`src/rtl/instr_decode_stage.sv`:
```
// instr_decode_stage: registered RV32 decode stage. Classifies each fetched
// instruction by format, extracts register/funct fields and the sign-extended
// immediate, flags illegal encodings, and queues the decoded records in a
// DEPTH-entry FIFO ahead of execute.
module instr_decode_stage #(
  parameter int unsigned DEPTH    = 2,
  parameter bit          ENABLE_M = 1'b0
) (
  input  logic        clk,
  input  logic        rst,
  input  logic        flush,
  input  logic        in_valid,
  output logic        in_ready,
  input  logic [31:0] in_instr,
  input  logic [31:0] in_pc,
  output logic        out_valid,
  input  logic        out_ready,
  output logic [31:0] out_pc,
  output logic [6:0]  out_opcode,
  output logic [2:0]  out_type,
  output logic [4:0]  out_rd,
  output logic [4:0]  out_rs1,
  output logic [4:0]  out_rs2,
  output logic [2:0]  out_funct3,
  output logic [6:0]  out_funct7,
  output logic [31:0] out_imm,
  output logic        out_illegal
);

  localparam int unsigned AW = (DEPTH > 1) ? $clog2(DEPTH) : 1;
  localparam int unsigned CW = $clog2(DEPTH + 1);
  localparam logic [CW-1:0] DEPTH_C = CW'(DEPTH);

  typedef enum logic [2:0] {
    FMT_R    = 3'd0,
    FMT_I    = 3'd1,
    FMT_S    = 3'd2,
    FMT_SB   = 3'd3,
    FMT_U    = 3'd4,
    FMT_UJ   = 3'd5,
    FMT_NONE = 3'd7
  } fmt_e;

  typedef struct packed {
    logic [31:0] pc;
    logic [6:0]  opcode;
    fmt_e        fmt;
    logic [4:0]  rd;
    logic [4:0]  rs1;
    logic [4:0]  rs2;
    logic [2:0]  funct3;
    logic [6:0]  funct7;
    logic [31:0] imm;
    logic        illegal;
  } rec_t;

  rec_t dec;
  rec_t head;

  rec_t            mem_q [DEPTH];
  rec_t            mem_d [DEPTH];
  logic [AW-1:0]   wr_ptr_q, wr_ptr_d;
  logic [AW-1:0]   rd_ptr_q, rd_ptr_d;
  logic [CW-1:0]   count_q, count_d;
  logic            in_ready_q, in_ready_d;
  logic            push, pop;

  // Combinational decode of the incoming word into a FIFO record
  always_comb begin
    logic [6:0] opc;
    logic [2:0] f3;
    logic [6:0] f7;
    fmt_e       fmt;
    logic       ill;

    opc = in_instr[6:0];
    f3  = in_instr[14:12];
    f7  = in_instr[31:25];

    case (opc)
      7'b0000011, 7'b0001111, 7'b0010011,
      7'b1100111, 7'b1110011:             fmt = FMT_I;
      7'b0010111, 7'b0110111:             fmt = FMT_U;
      7'b0100011:                         fmt = FMT_S;
      7'b0110011:                         fmt = FMT_R;
      7'b1100011:                         fmt = FMT_SB;
      7'b1101111:                         fmt = FMT_UJ;
      default:                            fmt = FMT_NONE;
    endcase

    ill = (in_instr[1:0] != 2'b11) || (fmt == FMT_NONE);
    if (fmt == FMT_R) begin
      if (f7 == 7'b0100000) begin
        if (f3 != 3'b000 && f3 != 3'b101) ill = 1'b1;
      end else if (f7 == 7'b0000001) begin
        if (!ENABLE_M) ill = 1'b1;
      end else if (f7 != 7'b0000000) begin
        ill = 1'b1;
      end
    end

    dec        = '0;
    dec.pc     = in_pc;
    dec.opcode = opc;
    dec.fmt    = fmt;

    case (fmt)
      FMT_R: begin
        dec.rd     = in_instr[11:7];
        dec.rs1    = in_instr[19:15];
        dec.rs2    = in_instr[24:20];
        dec.funct3 = f3;
        dec.funct7 = f7;
      end
      FMT_I: begin
        dec.rd     = in_instr[11:7];
        dec.rs1    = in_instr[19:15];
        dec.funct3 = f3;
        dec.imm    = {{20{in_instr[31]}}, in_instr[31:20]};
      end
      FMT_S: begin
        dec.rs1    = in_instr[19:15];
        dec.rs2    = in_instr[24:20];
        dec.funct3 = f3;
        dec.imm    = {{20{in_instr[31]}}, in_instr[31:25], in_instr[11:7]};
      end
      FMT_SB: begin
        dec.rs1    = in_instr[19:15];
        dec.rs2    = in_instr[24:20];
        dec.funct3 = f3;
        dec.imm    = {{19{in_instr[31]}}, in_instr[31], in_instr[7],
                      in_instr[30:25], in_instr[11:8], 1'b0};
      end
      FMT_U: begin
        dec.rd     = in_instr[11:7];
        dec.imm    = {in_instr[31:12], 12'b0};
      end
      FMT_UJ: begin
        dec.rd     = in_instr[11:7];
        dec.imm    = {{11{in_instr[31]}}, in_instr[31], in_instr[19:12],
                      in_instr[20], in_instr[30:21], 1'b0};
      end
      default: ;
    endcase

    // Illegal records keep only pc and opcode so execute sees a clean trap record
    if (ill) begin
      dec         = '0;
      dec.pc      = in_pc;
      dec.opcode  = opc;
      dec.fmt     = FMT_NONE;
      dec.illegal = 1'b1;
    end
  end

  // FIFO next-state: flush wins over push/pop; in_ready is precomputed from count_d
  always_comb begin
    push       = in_valid && in_ready_q && !flush;
    pop        = (count_q != '0) && out_ready && !flush;
    mem_d      = mem_q;
    wr_ptr_d   = wr_ptr_q;
    rd_ptr_d   = rd_ptr_q;
    count_d    = count_q;
    if (flush) begin
      wr_ptr_d = '0;
      rd_ptr_d = '0;
      count_d  = '0;
    end else begin
      if (push) begin
        mem_d[wr_ptr_q] = dec;
        wr_ptr_d        = wr_ptr_q + AW'(1);
      end
      if (pop) begin
        rd_ptr_d = rd_ptr_q + AW'(1);
      end
      count_d = count_q + CW'(push) - CW'(pop);
    end
    in_ready_d = (count_d < DEPTH_C);
  end

  // Control state with asynchronous reset
  always_ff @(posedge clk or posedge rst) begin
    if (rst) begin
      wr_ptr_q   <= '0;
      rd_ptr_q   <= '0;
      count_q    <= '0;
      in_ready_q <= 1'b1;
    end else begin
      wr_ptr_q   <= wr_ptr_d;
      rd_ptr_q   <= rd_ptr_d;
      count_q    <= count_d;
      in_ready_q <= in_ready_d;
    end
  end

  // Record storage; contents are don't-care while count is zero
  always_ff @(posedge clk) begin
    mem_q <= mem_d;
  end

  // Head record drives outputs; fields read as zero whenever the FIFO is empty
  always_comb begin
    head = (count_q != '0) ? mem_q[rd_ptr_q] : '0;
  end

  assign in_ready    = in_ready_q;
  assign out_valid   = (count_q != '0);
  assign out_pc      = head.pc;
  assign out_opcode  = head.opcode;
  assign out_type    = head.fmt;
  assign out_rd      = head.rd;
  assign out_rs1     = head.rs1;
  assign out_rs2     = head.rs2;
  assign out_funct3  = head.funct3;
  assign out_funct7  = head.funct7;
  assign out_imm     = head.imm;
  assign out_illegal = head.illegal;

endmodule

```
`config.mk`:
```
export PLATFORM = asap7
export DESIGN_NAME = instr_decode_stage
export DESIGN_NICKNAME = d
export VERILOG_FILES = /design/src/rtl/instr_decode_stage.sv
export SDC_FILE = /design/constraint.sdc
export NUM_CORES = 1
export LEC_CHECK = 0
export ABC_AREA = 1
export BUFFER_PORTS_ARGS = -buffer_cell BUFx2_ASAP7_75t_R
export CAP_MARGIN = 30
export CORE_ASPECT_RATIO = 1.4
export CORE_MARGIN = 1.2
export CORE_UTILIZATION = 40
export CORNER = BC
export DETAILED_ROUTE_END_ITERATION = 7
export GPL_TIMING_DRIVEN = 0
export SLEW_MARGIN = 5
export SYNTH_ARGS = -nofsm -noshare
export SYNTH_HDL_FRONTEND = slang
export SYNTH_SLANG_ARGS = --single-unit
export TNS_END_PERCENT = 50
```
`constraint.sdc`:
```
# times in ps, capacitances in fF
create_clock -name clk -period 260 [get_ports clk]
set_clock_uncertainty 15 [all_clocks]
set_input_delay 39 -clock clk [delete_from_list [all_inputs] [get_ports clk]]
set_output_delay 39 -clock clk [all_outputs]
set_load 2 [all_outputs]
```
==> impl_metrics.yaml, run 1 <==
sta:
  finalHoldViolCount: 0
  period_needed_ps: 269.1
  layout_setup_ws_ps: -9.083
  max_freq_ghz: 3.716
  fin_tns_setup_ps: -508.5
  tightestPinTransition_ps: 53.93
  maxSlewViolCount: 0
  grt_setup_unrepaired: "yes"
  fin_crit_sh_pct: 103.5
  setup_viol: 94
  max_slew_margin_pct: 83.15
  holdWs_ps: 1.706
power_and_ir_drop:
  power_mw: 4.409
  p_per_area_nw_per_um2: 24410
  ir_worst_vdd_mv: 8.934
  p_leak_nw: 121.4
synth:
  yosysWarnings: 1
  synth.most_common_cell: "DFFHQNx1"
  async_flop_share_pct: 2.591
  synthTopCellsByCount: "DFFHQNx1 (188), NAND2x1 (137), INVx1 (125), NOR2x1 (106), AO21x1 (103)"
  synth_cells: 1108
  synth_area_per_cell_um2: 0.1243
  synthesis.area_um2: 137.7
  synth.largest_area_cell: "DFFHQNx1"
  synth_seq_area_share_pct: 41.18
  synth-seq-cells: 193
  ys_types: 30
  ys.flop_type: "DFFHQNx1"
  ys_top_cells_by_area: "DFFHQNx1 (40%), NAND2x1 (8.7%), OA211x2 (8.0%)"
  synth_top_area_share_pct: 39.81
layout:
  area_delta_synth_final_pct: 31.15
  num_antenna_cells: 0
  layout.cells.non_filler: 1636
  nets: 1533
  postLayoutCellArea_um2: 180.6
  drive_above_1_share_pct: 42.89
setup_path:
  cp_data_required_time_ps: 206
  setup.worst_path.start_class: "flip-flop"
  worstPathArrival_ps: 215
  worstSetupPathType: "reg2out"
  crit_path_end_kind: "output port"
  cp_max_fo: 6
outcome:
  violations: "negative setup slack"
  status: "finished with violations"
cts:
  cts_buffers: 17
  h-tree-depth: 4
  clk_latency_ps: 63
  cts_tree: "built"
  clock_sinks: 193
  clockRootBuffer: "BUFx8"
  cts.clk_slew.worst_paths_ps: 12
  clockBufferDepth: 2
min_path:
  hold_class: "in2reg"
die:
  initial_core_util_pct: 40.86
  rows: 80
  die_x_um: 18.08
  die_h_um: 24.36
  ios: 171
  core_area_um2: 337.1
  fp.dieArea_um2: 440.4
place:
  placed_cell_area_um2: 154.4
  portBuffers: 159
  gp_congestion: 0.5627
  dpl.hpwl_um: 2597
  place_inst: 1436
routing:
  drt_pre_antenna_iters: 5
  wirelength_um: 3653
  vias: 10730
  drt-initial-drc-count: 160
  ant_nets: 0
  viasPerCell: 6.557
  drc: 0
  wire_per_inst_um: 2.233
grt:
  track_usage_pct: 10.11
  grt_pass1_vias: 10150
  grt.overflow.total: 0
  grt_pass1_wl_um: 5544
  grt_max_degree: 17
flow_run:
  maxCapViolCount: 0
cell families (layout without fill, tap and decap cells):
group           count (synthesis)  count (layout)  synth area share (%)
simple gates                  361             361                 23.40
compound gates                331             331                 26.04
buf+inv                       219             578                 9.083
flops                         193             193                 41.18
other cells                     2              11               0.06352
xor+xnor                        2               2                0.2329
critical path, cell delays in order, from the launching register on:
cell	delay, ps
DFFASRHQNx1	45
BUFx6f	19
BUFx12f	16
BUFx12f	16
NAND2x1	5
OA211x2	28
BUFx3	15
what timing repair did:
action                                  4_1_cts  5_1_grt
setup buffers                                 3        1
cloned                                       10        0
endpoints found under the setup margin      108      142
endpoints found under the hold margin       167        3
hold buffers                                153        2
pin swaps                                    15        3
gates resized for setup                     186        6
state kept, by name (all words and copies together) (netlist names):
register and cells:
count_q 2, rd_ptr_q 1, wr_ptr_q 1, in_ready 1
mem_q 188
where the power goes:
group | internal, mW | switching (mW) | total, mW | leakage [nW]
Sequential | 1.63 | 0.147 | 1.78 | 29.6
Clock | 0.797 | 0.486 | 1.28 | 7.61
Combinational | 0.697 | 0.648 | 1.34 | 84.2
path summary, 6_finish.rpt:
check | from | endpoint | slack (ps) | cells past startpoint
max in group asynchronous | rst | in_ready | 196 | 6
min in group asynchronous | rst | count_q[1] | 8 | 6
hold / removal | in_pc[23] | mem_q[191] | 2 | 4
hold reg to reg | mem_q[56] | mem_q[56] | 29 | 2
setup reg to reg | in_ready | mem_q[81] | 10 | 9
setup / recovery | rd_ptr_q | out_rs2[4] | -9 | 6
placed cells by master (no fill, tap or decap), types with 18 or more instances in the layout:
cell type / Yosys / routed
BUFx2: 86 / 297
DFFHQNx1: 188 / 188
NAND2x1: 137 / 136
INVx1: 125 / 123
NOR2x1: 106 / 105
AO21x1: 103 / 103
OA211x2: 94 / 94
AOI21x1: 91 / 91
BUFx3: 3 / 86
AND2x2: 59 / 58
AND3x1: 46 / 46
BUFx12f: 0 / 18
cell type report:
type                    instances  area (um^2)
multi-input cells             694        68.58
tie cells                      11       0.4811
well taps                     160        4.666
fillers                      1891        156.5
inverters                     127        5.686
repair buffers                328        26.71
flip-flops and latches        193        56.72
plain buffers                  92        9.842
clock buffers                  23        6.998
clock inverters                 8       0.9331
metal layers:
metal | vias up | GRT usage (%) | share of wire [%] | wire length (um)
M2 | 5843 | 21.48 | 38 | 1382
M1 | 4308 | - | - | -
M5 | 0 | 2.240 | 2.5 | 90
M6 | 0 | 0 | 0 | 0
M3 | 484 | 22.14 | 52 | 1896
M4 | 92 | 3.081 | 7.7 | 282
M7 | - | 0 | 0 | 0
per-stage QoR:
| step | utilization (%) | setup slack (ps) |
|---|---|---|
| after floorplan | - | 14.88 |
| after global placement | 45.80 | -20.70 |
| after detailed placement | 45.80 | -19.93 |
| after CTS | 53.46 | -10.87 |
| after global routing | 53.58 | -15.19 |
| final | 53.58 | -9.083 |
Note: power is estimated with default switching activity, not from simulation.
==> run 2: changes to the inputs <==
Settings changed: PLACE_DENSITY_LB_ADDON from default to 0.1.
==> run 2 against run 1 <==
Against the previous run: the run still ends with negative setup slack unresolved; clock-buffer cell count increased by 2; via count rose by 0.32%; global-route usage shrank 0.099 points; worst setup slack better by 2.0 ps; die area did not move; critical path depth stayed put; worst hold slack better by 1.1 ps; design area is 0.65% higher; sequential power is essentially flat; register-to-register slack gained 5 ps; utilization increased by 0.35 points; first-iteration DRC count is 1.9% higher; critical endpoint is now out_imm[18]; largest cell class unchanged; highest routed layer unchanged.
==> impl_metrics.yaml, run 2 (synthesis results as in run 1) <==
sta:
  max_freq_ghz: 3.744
  period_needed_ps: 267.1
  maxSlewViolCount: 0
  setup_viol: 94
  max_slew_margin_pct: 82.33
  fin_crit_sh_pct: 102.7
  layout_setup_ws_ps: -7.073
  grt_setup_unrepaired: "yes"
  tightestPinTransition_ps: 56.56
  holdWs_ps: 2.842
  finalHoldViolCount: 0
place:
  portBuffers: 159
  gp_congestion: 0.5420
  dpl.hpwl_um: 2629
  placed_cell_area_um2: 154.4
power_and_ir_drop:
  p_leak_nw: 123.0
  p_per_area_nw_per_um2: 24470
  ir_worst_vdd_mv: 8.386
setup_path:
  worstPathArrival_ps: 213
  cp_data_required_time_ps: 206
  setup.worst_path.start_class: "flip-flop"
  worstSetupPathType: "reg2out"
  cp_max_fo: 5
  crit_path_end_kind: "output port"
layout:
  postLayoutCellArea_um2: 181.8
  num_antenna_cells: 0
  drive_above_1_share_pct: 43.47
  nets: 1542
  nFillCells: 1923
  largest_register: "mem_q"
  top_regs: "mem_q: 188 flops, count_q: 2 flops"
  final_cell_mix: "BUFx2 (316), DFFHQNx1 (188), NAND2x1 (133), INVx1 (123), NOR2x1 (105)"
  largest_reg_flops: 188
  area_delta_synth_final_pct: 31.99
  final_common_cell: "BUFx2"
outcome:
  status: "finished with violations"
  violations: "negative setup slack"
die:
  die_x_um: 18.08
  initial_core_util_pct: 40.86
  ios: 171
  die_h_um: 24.36
  rows: 80
  fp.dieArea_um2: 440.4
  core_area_um2: 337.1
grt:
  grt_pass1_wl_um: 5506
  grt_pass1_vias: 10170
  grt_max_degree: 17
  grt.overflow.total: 0
  track_usage_pct: 10.02
cts:
  clockRootBuffer: "BUFx8"
  h-tree-depth: 4
  clockBufferDepth: 2
  clock_sinks: 193
  clk_latency_ps: 60
  cts_buffers: 17
  cts.clk_slew.worst_paths_ps: 11
  cts_tree: "built"
routing:
  wire_per_inst_um: 2.250
  wirelength_um: 3703
  drt_pre_antenna_iters: 3
  ant_nets: 0
  drc: 0
  vias: 10760
  drt-initial-drc-count: 163
  viasPerCell: 6.538
min_path:
  hold_class: "in2reg"
flow_run:
  maxCapViolCount: 0
[run 2: cell count changes in the layout (fill, tap and decap cells not counted), sizes merged]
cell     change
CKINVDC      -1
BUF         +11
[run 2: critical path: stages, from the launching register on]
cell and delay [ps]:
DFFASRHQNx1 45, BUFx3 21, BUFx12f 17, BUFx12f 15, NAND2x1 6, OA211x2 27, BUFx3 15
[run 2: area by class of cell]
class                           count  area [um^2]  share of cell area, %
Timing Repair Buffer              337        27.82                  15.30
Sequential cell                   193        56.72                  31.20
Tap cell                          160        4.666                  2.567
Inverter                          127        5.672                  3.120
Tie cell                           11       0.4811                 0.2647
Multi-Input combinational cell    694        68.76                  37.82
Clock inverter                      7       0.6707                 0.3689
Clock buffer                       25        7.261                  3.994
Buffer                             92        9.739                  5.358
[run 2: per-stage QoR]
stage,setup TNS (ps),utilization [%],power (mW),instances,setup WS (ps)
4_1_cts,-566.1,52.42,4.398,1636,-8.934
6_report,-459.3,53.93,4.448,1646,-7.073
2_1_floorplan,0,-,2.740,1117,14.88
3_5_place_dp,-680.3,45.80,2.971,1436,-19.91
3_3_place_gp,-680.5,45.80,2.965,1436,-20.17
5_1_grt,-1206,53.93,4.578,1646,-15.47
[run 2: path summary, 6_finish.rpt]
path                          endpoint       from  slack (ps)  depth (start not counted)
max                        out_imm[18]   rd_ptr_q          -7                          6
min                         mem_q[178]  in_pc[10]           3                          4
max reg2reg                  mem_q[70]   in_ready          15                          9
min reg2reg                  mem_q[55]  mem_q[55]          29                          2
max in group asynchronous     in_ready        rst         193                          6
min in group asynchronous   count_q[1]        rst          12                          6
[run 2: where the power goes]
group	leakage, nW	switching (mW)	internal [mW]	total (mW)
Combinational	85.6	0.651	0.707	1.36
Sequential	29.6	0.150	1.63	1.78
Clock	7.81	0.487	0.819	1.31
Total	123	1.29	3.16	4.45
[run 2: metal layers]
layer / wire length (um) / track usage, % / share of wire [%]
M2: 1443 / 21.48 / 39
M3: 1928 / 21.90 / 52
M4: 230 / 2.502 / 6.2
M5: 101 / 2.614 / 2.7
M6: 0 / 0 / 0
M7: 0 / 0 / 0
[run 2: repair_timing]
item	CTS	global route
hold endpoints to repair	170	0
pin swaps	1	43
hold buffers	163	0
setup buffers	3	1
cloned	2	9
endpoints found under the setup margin	94	121
gates resized for setup	77	116
==> run 3: changes to the inputs <==
Settings changed: CELL_PAD_IN_SITES_DETAIL_PLACEMENT from default to 0, CELL_PAD_IN_SITES_GLOBAL_PLACEMENT from default to 2, CORE_UTILIZATION 40 to 37.
==> run 3 against run 2 <==
Against the previous run: the flow still finishes with violations (negative setup slack); die area is 7.1% higher; worst setup slack got worse by 3.8 ps; total power down 0.53%; largest power group unchanged.
==> impl_metrics.yaml, run 3 (synthesis results as in run 1) <==
outcome:
  status: "finished with violations"
  violations: "negative setup slack"
setup_path:
  rr_worst_depth: 9
  worstPathArrival_ps: 217
  r2r_slack_ps: 11
  r2r_end: "mem_q[95]"
  cp_common_cell: "BUFx12f"
  critPathTopFamily: "buffers and inverters"
  cp_max_fo: 6
  cp_data_required_time_ps: 206
  cpMaxStageDelayCell: "DFFASRHQNx1"
  path_cells: "BUFx6f > BUFx12f > BUFx12f > NAND2x1 > OA211x2 > BUFx3"
  cpPeakStageDelay_ps: 45
  crit_path_end_kind: "output port"
  setup.worst_path.start_class: "flip-flop"
  worstSetupPathType: "reg2out"
  worstReg2RegStart: "in_ready"
  critPathBufInv: 4
routing:
  wirelength_um: 3786
  vias: 10770
  drt-initial-drc-count: 199
  routed-wl-m4_um: 250
  drc: 0
  viasPerCell: 6.518
  wl_m2_um: 1492
  ant_nets: 0
  drt_pre_antenna_iters: 4
  wl_m3_um: 1952
  wire_per_inst_um: 2.292
grt:
  grt.overflow.total: 0
  track_usage_pct: 9.574
  grt_max_degree: 17
  grt_pass1_vias: 10120
  grt_pass1_wl_um: 5638
layout:
  ff_latch_area_um2: 56.72
  nFillCells: 2100
  drive_above_1_share_pct: 43.27
  postLayoutCellArea_um2: 180.7
  num_antenna_cells: 0
  layout.cells.non_filler: 1652
  largest_register: "mem_q"
  top_regs: "mem_q: 188 flops, count_q: 2 flops"
  multi_input_area_um2: 68.58
  final_common_cell: "BUFx2"
  final_cell_mix: "BUFx2 (326), DFFHQNx1 (188), NAND2x1 (136), INVx1 (123), NOR2x1 (105)"
  largest_reg_flops: 188
  area_delta_synth_final_pct: 31.24
  nets: 1542
sta:
  fin_crit_sh_pct: 104.2
  maxSlewViolCount: 0
  layout_setup_ws_ps: -10.82
  tightestPinTransition_ps: 57.96
  max_slew_margin_pct: 81.89
  period_needed_ps: 270.8
  finalHoldViolCount: 0
  grt_setup_unrepaired: "yes"
  max_freq_ghz: 3.692
  fin_tns_setup_ps: -646.5
  setup_viol: 94
place:
  dp_slack_ps: -22.24
  portBuffers: 159
  dpl.hpwl_um: 2719
  placed_cell_area_um2: 154.5
  gp_congestion: 0.5355
  place_inst: 1442
cts:
  cts_tree: "built"
  cts_buffers: 17
  clock_sinks: 193
  clk_latency_ps: 61
  clockRootBuffer: "BUFx8"
  clockBufferDepth: 2
  cts.clk_slew.worst_paths_ps: 11
  h-tree-depth: 4
min_path:
  whs_endpoint: "mem_q[179]"
  holdPathStages: 4
  hold_class: "in2reg"
  min_from: "in_pc[11]"
die:
  ios: 171
  die_h_um: 25.23
  rows: 83
  core_area_um2: 364.3
  die_x_um: 18.71
  fp.dieArea_um2: 471.9
  initial_core_util_pct: 37.81
flow_run:
  maxCapViolCount: 0
power_and_ir_drop:
  p_leak_nw: 120.3
  p_per_area_nw_per_um2: 24480
  ir_worst_vdd_mv: 9.685
[run 3: per-stage QoR]
step | hold slack, ps | power, mW | util (%)
floorplan | 21.05 | 2.740 | -
global placement | 28.51 | 2.969 | 42.43
detailed placement | 28.48 | 2.973 | 42.43
CTS | 0.06210 | 4.400 | 48.68
global route | 0.3320 | 4.555 | 49.62
finish | 2.305 | 4.424 | 49.62
[run 3: how the worst max path moves through the flow]
stage / end / from / cells after the start
floorplan: mem_q[42] / in_instr[3] / 12
global placement: mem_q[48] / in_instr[1] / 11
detailed placement: mem_q[48] / in_instr[1] / 11
CTS: out_imm[26] / rd_ptr_q / 5
global route: out_rs1[2] / rd_ptr_q / 6
finish: out_rs2[4] / rd_ptr_q / 6
[run 3: worst min-delay path: cells and delay by family]
| kind | cells | cell delay (ps) |
|---|---|---|
| compound gates | 1 | 14 |
| buf+inv | 3 | 36 |
[run 3: per-layer routing]
metal / up-vias / share of wire (%) / GRT usage [%]
M7: - / 0 / 0
M5: 0 / 2.4 / 2.292
M2: 5892 / 39 / 20.98
M6: 0 / 0 / 0
M1: 4327 / - / -
M3: 458 / 52 / 20.40
M4: 90 / 6.6 / 2.666
[run 3: power by group]
group / total [mW] / switching (mW) / internal, mW
clock: 1.30 / 0.495 / 0.809
combinational: 1.34 / 0.648 / 0.692
sequential: 1.78 / 0.146 / 1.63
total: 4.42 / 1.29 / 3.13
[run 3: area by class of cell]
cell class / instances / area share (%)
clock inverter: 7 / 0.3791
multi-input combinational: 694 / 37.94
tie: 11 / 0.2662
sequential: 193 / 31.38
inverter: 127 / 3.138
timing repair buffer: 337 / 14.71
buffer: 92 / 5.526
clock buffer: 25 / 3.977
tap: 166 / 2.678
[run 3: timing repair]
| item | in CTS | in global routing |
|---|---|---|
| hold endpoints to repair | 166 | 4 |
| setup buffers | 2 | 1 |
| hold buffers | 162 | 4 |
| resized for setup | 90 | 82 |
| gates cloned | 3 | 6 |
| setup endpoints to repair | 103 | 132 |
| pin swaps | 1 | 15 |
